### config.mk
export PLATFORM = asap7
export DESIGN_NAME = bdi_sram_ctrl
export DESIGN_NICKNAME = d
export VERILOG_FILES = /design/src/rtl/bdi_pkg.sv /design/src/rtl/bdi_out_buf.sv /design/src/rtl/bdi_sram_ctrl.sv
export SDC_FILE = /design/constraint.sdc
export NUM_CORES = 1
export LEC_CHECK = 0
export ABC_CLOCK_PERIOD_IN_PS = 533
export BUFFER_PORTS_ARGS = -buffer_cell BUFx4_ASAP7_75t_R
export CAP_MARGIN = 40
export CORE_MARGIN = 1
export CORE_UTILIZATION = 60
export CORNER = BC
export DETAILED_ROUTE_END_ITERATION = 12
export MAX_ROUTING_LAYER = M5
export PLACE_DENSITY = 0.92
export RECOVER_POWER = 25
export SLEW_MARGIN = 20
export SYNTH_ARGS = -nofsm -noshare
export SYNTH_HDL_FRONTEND = slang
export SYNTH_SLANG_ARGS = --single-unit
### constraint.sdc
# times in ps, capacitances in fF
create_clock -name CLK -period 533 [get_ports CLK]
set_input_delay 106.6 -clock CLK [delete_from_list [all_inputs] [get_ports CLK]]
set_output_delay 106.6 -clock CLK [all_outputs]
set_load 5 [all_outputs]
### src/rtl/bdi_pkg.sv
// Shared definitions for the bit-deinterleaver SRAM controller.
//   state_t    : controller FSM encoding (IDLE / WRITE / READ)
//   A_WID_DEF  : default SRAM address width
//   D_WID_DEF  : default soft-bit width
//   frame_len(): number of soft bits in one frame (ROWS*COLS)
package bdi_pkg;

    typedef enum logic [1:0] {
        IDLE  = 2'd0,
        WRITE = 2'd1,
        READ  = 2'd2
    } state_t;

    localparam int A_WID_DEF = 18;
    localparam int D_WID_DEF = 6;

    function automatic int frame_len(input int rows, input int cols);
        return rows * cols;
    endfunction

endpackage

### src/rtl/bdi_out_buf.sv
// Two-entry output FIFO sitting behind the SRAM read port.
//   CLK, RST       : clock, synchronous active-high reset
//   push/push_data : write one entry (caller guarantees room)
//   pop            : drop the head entry (caller guarantees occ != 0)
//   occ            : current number of entries (0..2)
//   head           : oldest entry; reads 0 after reset
module bdi_out_buf
    import bdi_pkg::*;
#(
    parameter int D_WID = D_WID_DEF
) (
    input  logic             CLK,
    input  logic             RST,
    input  logic             push,
    input  logic [D_WID-1:0] push_data,
    input  logic             pop,
    output logic [1:0]       occ,
    output logic [D_WID-1:0] head
);

    logic [1:0][D_WID-1:0] mem;
    logic                  wptr, rptr;

    always_ff @(posedge CLK) begin
        if (RST) begin
            mem  <= '0;
            wptr <= 1'b0;
            rptr <= 1'b0;
            occ  <= 2'd0;
        end else begin
            if (push) begin
                mem[wptr] <= push_data;
                wptr      <= ~wptr;
            end
            if (pop)
                rptr <= ~rptr;
            // push and pop together leave occupancy unchanged
            occ <= occ + {1'b0, push} - {1'b0, pop};
        end
    end

    assign head = mem[rptr];

endmodule

### src/rtl/bdi_sram_ctrl.sv
// Frame SRAM initiator for the bit deinterleaver.
// Writes one frame of ROWS*COLS soft bits in arrival (row-major) order, then
// reads it back column-major into a 2-entry buffer and streams it out.
//   CLK, RST              : clock, synchronous active-high reset
//   in_valid/in_ready     : soft-bit input handshake, in_data payload
//   out_valid/out_ready   : deinterleaved output handshake, out_data payload
//   frame_done            : pulse with acceptance of the last output of a frame
//   mem_a/cen/wen/d, mem_q: single-port SRAM, active-low strobes, 1-cycle read
module bdi_sram_ctrl
    import bdi_pkg::*;
#(
    parameter int ROWS  = 360,
    parameter int COLS  = 408,
    parameter int A_WID = A_WID_DEF,
    parameter int D_WID = D_WID_DEF
) (
    input  logic             CLK,
    input  logic             RST,
    input  logic             in_valid,
    output logic             in_ready,
    input  logic [D_WID-1:0] in_data,
    output logic             out_valid,
    input  logic             out_ready,
    output logic [D_WID-1:0] out_data,
    output logic             frame_done,
    output logic [A_WID-1:0] mem_a,
    output logic             mem_cen,
    output logic             mem_wen,
    output logic [D_WID-1:0] mem_d,
    input  logic [D_WID-1:0] mem_q
);

    localparam int               FLEN     = frame_len(ROWS, COLS);
    localparam logic [A_WID-1:0] LAST_WR  = A_WID'(FLEN - 1);
    localparam logic [A_WID-1:0] ROW_LAST = A_WID'(ROWS - 1);
    localparam logic [A_WID-1:0] COLS_C   = A_WID'(COLS);
    localparam logic [A_WID-1:0] A_ONE    = 1;
    localparam logic [A_WID:0]   FLEN_C   = (A_WID+1)'(FLEN);
    localparam logic [A_WID:0]   LAST_OUT = (A_WID+1)'(FLEN - 1);
    localparam logic [A_WID:0]   C_ONE    = 1;

    state_t           state, state_nxt;
    logic [A_WID-1:0] wr_addr, rd_addr, row, col;
    logic [A_WID:0]   rd_cnt, out_cnt;
    logic             rd_pend;    // read strobed last cycle, data on mem_q now
    logic             wr_go, rd_go, pop;
    logic [1:0]       occ;
    logic [2:0]       credit;

    bdi_out_buf #(.D_WID(D_WID)) u_buf (
        .CLK       (CLK),
        .RST       (RST),
        .push      (rd_pend),
        .push_data (mem_q),
        .pop       (pop),
        .occ       (occ),
        .head      (out_data)
    );

    assign in_ready   = (state == WRITE);
    assign out_valid  = (occ != 2'd0);
    assign pop        = out_valid & out_ready;
    assign frame_done = pop & (out_cnt == LAST_OUT);

    // Slots the buffer will still hold after this cycle. Counting the pop
    // lets a new read go out every cycle while out_ready stays high.
    assign credit = {1'b0, occ} + {2'b0, rd_pend} - {2'b0, pop};

    always_comb begin
        state_nxt = state;
        wr_go     = 1'b0;
        rd_go     = 1'b0;
        mem_cen   = 1'b1;
        mem_wen   = 1'b1;
        mem_a     = '0;
        mem_d     = '0;
        unique case (state)
            IDLE: state_nxt = WRITE;
            WRITE: begin
                wr_go = in_valid;
                if (in_valid) begin
                    mem_cen = 1'b0;
                    mem_wen = 1'b0;
                    mem_a   = wr_addr;
                    mem_d   = in_data;
                    if (wr_addr == LAST_WR)
                        state_nxt = READ;
                end
            end
            READ: begin
                rd_go = (rd_cnt != FLEN_C) && (credit < 3'd2);
                if (rd_go) begin
                    mem_cen = 1'b0;
                    mem_a   = rd_addr;
                end
                if (frame_done)
                    state_nxt = WRITE;
            end
            default: state_nxt = IDLE;
        endcase
    end

    always_ff @(posedge CLK) begin
        if (RST) begin
            state   <= IDLE;
            wr_addr <= '0;
            rd_addr <= '0;
            row     <= '0;
            col     <= '0;
            rd_cnt  <= '0;
            out_cnt <= '0;
            rd_pend <= 1'b0;
        end else begin
            state   <= state_nxt;
            rd_pend <= rd_go;
            if (wr_go)
                wr_addr <= (wr_addr == LAST_WR) ? '0 : wr_addr + A_ONE;
            // column-major walk: step down a column by COLS, restart at the
            // top of the next column once the last row is read
            if (rd_go) begin
                rd_cnt <= rd_cnt + C_ONE;
                if (row == ROW_LAST) begin
                    row     <= '0;
                    col     <= col + A_ONE;
                    rd_addr <= col + A_ONE;
                end else begin
                    row     <= row + A_ONE;
                    rd_addr <= rd_addr + COLS_C;
                end
            end
            if (pop)
                out_cnt <= out_cnt + C_ONE;
            if (frame_done) begin
                rd_addr <= '0;
                row     <= '0;
                col     <= '0;
                rd_cnt  <= '0;
                out_cnt <= '0;
            end
        end
    end

endmodule

==> results of run 1 <==
[critical path, delay by kind of cell (launching register included)]
family,cells,cell delay (ps)
AO/OA/AOI/OAI,1,19
buffers and inverters,1,28
flip-flops,1,48
AND/OR/NAND/NOR,4,172
[cell type report]
class	instances	area, um2
Multi-Input combinational cell	521	56.15
Inverter	60	2.624
Fill cell	690	52.11
Clock buffer	25	5.497
Sequential cell	129	37.62
Timing Repair Buffer	56	5.730
Tap cell	94	2.741
Clock inverter	7	0.6269
[where the power goes]
part / leakage [nW] / switching, mW / internal (mW)
Clock: 5.77 / 0.162 / 0.299
Sequential: 21.3 / 0.000858 / 0.366
Combinational: 45.5 / 0.0137 / 0.00987
[Yosys cell counts (5+ instances only)]
cell      number
INVx1         60
AO32x1         6
AND2x2        61
OAI21x1       32
DFFHQNx1     129
NOR2x1        22
AND4x1        24
OR3x1         31
AO21x1        23
AND3x1        55
OR2x2         17
AND5x1         5
NAND2x1       52
NOR3x1         9
XOR2x2        19
OAI22x1       17
OR5x1         13
XNOR2x2       29
OR4x1         17
OA21x2        28
OA211x2       30
AOI21x1       13
AOI211x1       5
BUFx2         31
[sequential cells by signal, summed over array words and instances (netlist names)]
name / count
col: 18
out_cnt: 19
rd_addr: 18
rd_cnt: 19
rd_pend: 1
row: 18
state: 2
u_buf.mem: 12
u_buf.occ: 2
u_buf.rptr: 1
u_buf.wptr: 1
wr_addr: 18
[kinds of logic (layout without fill, tap and decap cells)]
kind of cell	Yosys count	count (layout)
AO/OA/AOI/OAI	157	157
buffers and inverters	100	148
XOR/XNOR	51	51
AND/OR/NAND/NOR	313	313
flip-flops	129	129
[layer usage]
layer | part of all wire [%] | track usage [%]
M7 | 0 | -
M6 | 0 | -
M5 | 1.9 | 2.550
M4 | 9.3 | 2.644
M3 | 52 | 21.52
M2 | 37 | 22.73
[per-stage QoR]
step	setup slack (ps)	instance area, um2	hold slack (ps)
finish	86.50	111.0	42.50
global route	78.70	111.0	43.59
CTS	89.27	110.9	42.55
detailed placement	127.6	104.7	42.19
global placement	134.2	104.6	40.98
floorplan	170.7	99.90	40.18
[worst min-delay path by stage]
stage / end / depth (start not counted)
final: out_cnt[11] / 1
after floorplan: out_cnt[11] / 1
after CTS: row[5] / 1
after global routing: out_cnt[11] / 1
after global placement: out_cnt[11] / 1
after detailed placement: out_cnt[11] / 1
==> flow_summary.ini, run 1 <==
[yosys]
synth_fa_ha_area_share_pct = 0
yosys_warnings = 1
synth_compound_area_share_pct = 18.14
syn_nets = 766
synth_top_area_share_pct = 37.65
ys_top_cells_by_area = DFFHQNx1, AND2x2, AND3x1
synthArstFlopShare_pct = 0
yosysTopAreaCell = DFFHQNx1
post_synth_xor_area_fraction_pct = 8.231
syn_area_um2 = 99.90
synthCells = 750
ys_seq_area_share_pct = 37.65
synth_comb_area_leader = simple AND/OR/NAND/NOR gates
synth-seq-cells = 129
syn_area_per_cell_um2 = 0.1332
ys_types = 38
synth-main-ff-cell = DFFHQNx1
synthSimpleGateAreaFrac_pct = 29.83

[layout]
layout_common_cells = DFFHQNx1, AND2x2, INVx1
area_growth_pct = 11.09
nets = 801
layout_commonest_cell = DFFHQNx1
stdcell_count = 892
diodes = 0
drive_gt1_share_pct = 35.09
fin_util_pct = 68.05

[routing]
avgViaCountPerCell = 7.712
vias = 6879
drc_errors = 0
drtIter0Drc = 187
wl_um = 1858
first_pass_iters = 4
m2Wirelength_um = 679
ant_nets = 0
wl_m4_um = 173
post_drt_wl_per_cell_um = 2.083
wl_m3_um = 969

[clocking]
cts_tree = done
cts_buffer_depth = 2
cts-htree-levels = 4
clk_latency_ps = 63
ctsResizeCount = 0
postCtsSetupBuffers = 0
numCtsBuffers = 17
ctsHoldBuffers = 0
clk_pin_slew_ps = 11
cts_num_sinks = 129
clock-root-buffer = BUFx4

[grt]
grt_pass1_wl_um = 3023
track_usage_pct = 13.30
first_global_vias = 6420
grt_overflow = 0
grt_max_degree = 40

[worst_setup_path]
crit_path_start = rd_cnt[10]
worstPathMaxFanout = 19
cp-end-kind = output pin
critPathLaunchType = register
crit_type = reg -> out
timing.rr.end = rd_addr[15]
worstPathArrival_ps = 340
timing.rr.start = rd_cnt[10]
required_ps = 426
cpPeakStageDelay_ps = 72
slowest_stage = OR3x1
r2r_cells = 7
crit_end = mem_a[4]
cp_cell_sequence = OR4x2, OR5x1, NOR2x1, OR3x1, OAI22x1, BUFx4
reg2reg_slack_ps = 183

[sta]
finalCritPeriodShare_pct = 83.77
slew_viol_final = 0
setup_violations = 0
fin_crit_ps = 446.5
fin_setup_tns_ps = 0
fmax_mhz = 2240
relSlewSlack_pct = 52.02
tightest_slew_ps = 153.5
rsz0062_at_grt = no
fin_skew_ps = 4.252
final_hold_viol_count = 0

[flow_run]
drv_cap = 0

[die]
core_um2 = 163.1
die_w_um = 14.90
rows = 47
die-height_um = 14.90
initial_core_util_pct = 61.25
ioPinCount = 51
die-area_um2 = 222.1

[placement]
port_buffers = 50
placed_cells = 859
post-dp-hpwl_um = 1345
globalplace.congestion = 0.6346

[hold_path]
min-delay-start = out_cnt[11]
hold_path.class = reg -> reg

[pwr]
total_power_uw = 851.5
ir_worst_vdd_mv = 2.352
p_per_area_nw_per_um2 = 7672
p_leak_nw = 72.56

[status]
status = completed
(Power assumes the default switching activity.)
==> run 2: changes to the inputs <==
--- a/config.mk
+++ b/config.mk
@@ -5,7 +5,7 @@
 export SDC_FILE = /design/constraint.sdc
 export NUM_CORES = 1
 export LEC_CHECK = 0
-export ABC_CLOCK_PERIOD_IN_PS = 533
+export ABC_CLOCK_PERIOD_IN_PS = 420
 export BUFFER_PORTS_ARGS = -buffer_cell BUFx4_ASAP7_75t_R
 export CAP_MARGIN = 40
 export CORE_MARGIN = 1
==> constraint.sdc (replaced) <==
# times in ps, capacitances in fF
create_clock -name CLK -period 420 [get_ports CLK]
set_input_delay 84 -clock CLK [delete_from_list [all_inputs] [get_ports CLK]]
set_output_delay 84 -clock CLK [all_outputs]
set_load 5 [all_outputs]
==> run 2 against run 1 <==
Combinational power up 29%. Clock skew about the same. Clock-buffer cell count increased by 5. Via count fell by 0.92%. Sequential power is 27% higher. Utilization is 0.38 points higher. Register-to-register slack got worse by 130 ps. Largest power group unchanged. Setup slack got worse by 46 ps. Global-route usage is 0.074 points higher. First-iteration DRC count grew 32%.
==> flow_summary.ini, run 2 (synthesis results as in run 1) <==
[status]
status = completed

[placement]
post-dp-hpwl_um = 1341
port_buffers = 50
globalplace.congestion = 0.6194
placed_cells = 861
dp_worst_setup_slack_ps = 74.73
placed_cell_area_um2 = 105.1

[worst_setup_path]
worstPathArrival_ps = 295
required_ps = 336
r2r_cells = 7
cp_cell_sequence = OR4x2, OR5x1, NOR2x1, OR3x2, OAI22x1, BUFx4
slowest_stage = DFFHQNx1
timing.rr.start = rd_cnt[10]
worstPathMaxFanout = 17
crit_type = reg -> out
reg2reg_slack_ps = 57
cp-end-kind = output pin
cpPeakStageDelay_ps = 49
crit_end = mem_a[5]
cp_num_buf_inv = 1
critical_path.top_delay_family = simple AND/OR/NAND/NOR gates
crit_path_start = rd_cnt[10]
crit_cells = 6
critPathLaunchType = register
timing.rr.end = rd_cnt[10]

[layout]
n_fill_cell = 664
post-route-cell-area_um2 = 111.6
stdcell_count = 893
diodes = 0
multi_input_area_um2 = 56.16
area_growth_pct = 11.72
drive_gt1_share_pct = 35.29
reg.largest.list = out_cnt: 19 flops, rd_cnt: 19 flops
ff_latch_area_um2 = 37.62
nets = 802
layout_common_cells = DFFHQNx1, AND2x2, INVx1
layout_commonest_cell = DFFHQNx1
fin_util_pct = 68.43

[sta]
slew_viol_final = 0
fin_skew_ps = 4.254
tightest_slew_ps = 182.1
final_hold_viol_count = 0
fmax_mhz = 2637
fin_setup_tns_ps = 0
relSlewSlack_pct = 43.10
hold_slack_ps = 36.79
finalCritPeriodShare_pct = 90.29
setup_violations = 0
rsz0062_at_grt = no
fin_crit_ps = 379.2
fin_ws_ps = 40.80

[grt]
first_global_vias = 6335
grt_overflow = 0
grt_pass1_wl_um = 3056
grt_max_degree = 47
track_usage_pct = 13.38

[clocking]
ctsHoldBuffers = 0
clk_latency_ps = 63
clock-root-buffer = BUFx4
cts_num_sinks = 129
cts_tree = done
clk_pin_slew_ps = 11
numCtsBuffers = 17
cts-htree-levels = 4
postCtsSetupBuffers = 0
cts_buffer_depth = 2

[routing]
vias = 6816
drtIter0Drc = 247
ant_nets = 0
first_pass_iters = 4
wl_um = 1854
post_drt_wl_per_cell_um = 2.076
avgViaCountPerCell = 7.633
drc_errors = 0

[hold_path]
hold_path.class = in -> reg

[die]
ioPinCount = 51
die-area_um2 = 222.1
die_w_um = 14.90
core_um2 = 163.1
initial_core_util_pct = 61.25
rows = 47
die-height_um = 14.90

[pwr]
ir_worst_vdd_mv = 3.468
p_per_area_nw_per_um2 = 10060
total_power_mw = 1.123
p_leak_nw = 73.24

[flow_run]
drv_cap = 0
[run 2: repair_timing]
action / 4_1_cts / 5_1_grt
endpoints found under the setup margin: 0 / 10
hold endpoints to repair: 0 / 0
resized for setup: 0 / 1
[run 2: power breakdown]
| group | internal, mW | leakage (nW) | total (mW) | switching, mW |
|---|---|---|---|---|
| logic | 0.0129 | 45.7 | 0.0304 | 0.0175 |
| registers | 0.465 | 21.3 | 0.466 | 0.00104 |
| clock network | 0.434 | 6.31 | 0.626 | 0.192 |
| total | 0.912 | 73.2 | 1.12 | 0.210 |
[run 2: worst min-delay path by stage]
| stage | from | end | slack (ps) | cells after the start |
|---|---|---|---|---|
| 2_1_floorplan | out_cnt[11] | out_cnt[11] | 40 | 1 |
| 3_3_place_gp | out_cnt[11] | out_cnt[11] | 41 | 1 |
| 3_5_place_dp | out_cnt[11] | out_cnt[11] | 43 | 1 |
| 4_1_cts | RST | state[1] | 35 | 2 |
| 5_1_grt | RST | state[1] | 34 | 2 |
| 6_report | RST | state[1] | 37 | 2 |
[run 2: cell type report]
type,instances,share of cell area (%)
clock buffers,30,5.787
multi-input cells,521,50.32
inverters,60,2.351
repair buffers,57,5.251
clock inverters,2,0.1306
well taps,94,2.456
flip-flops and latches,129,33.70
[run 2: per-layer routing]
metal | vias up | routed length (um) | share of wire [%] | global-route usage, %
M3 | 354 | 959 | 52 | 21.06
M1 | 2691 | - | - | -
M6 | 0 | 0 | 0 | -
M5 | 0 | 29 | 1.6 | 2.312
M2 | 3733 | 722 | 39 | 24.09
M4 | 38 | 142 | 7.7 | 2.327
M7 | - | 0 | 0 | -
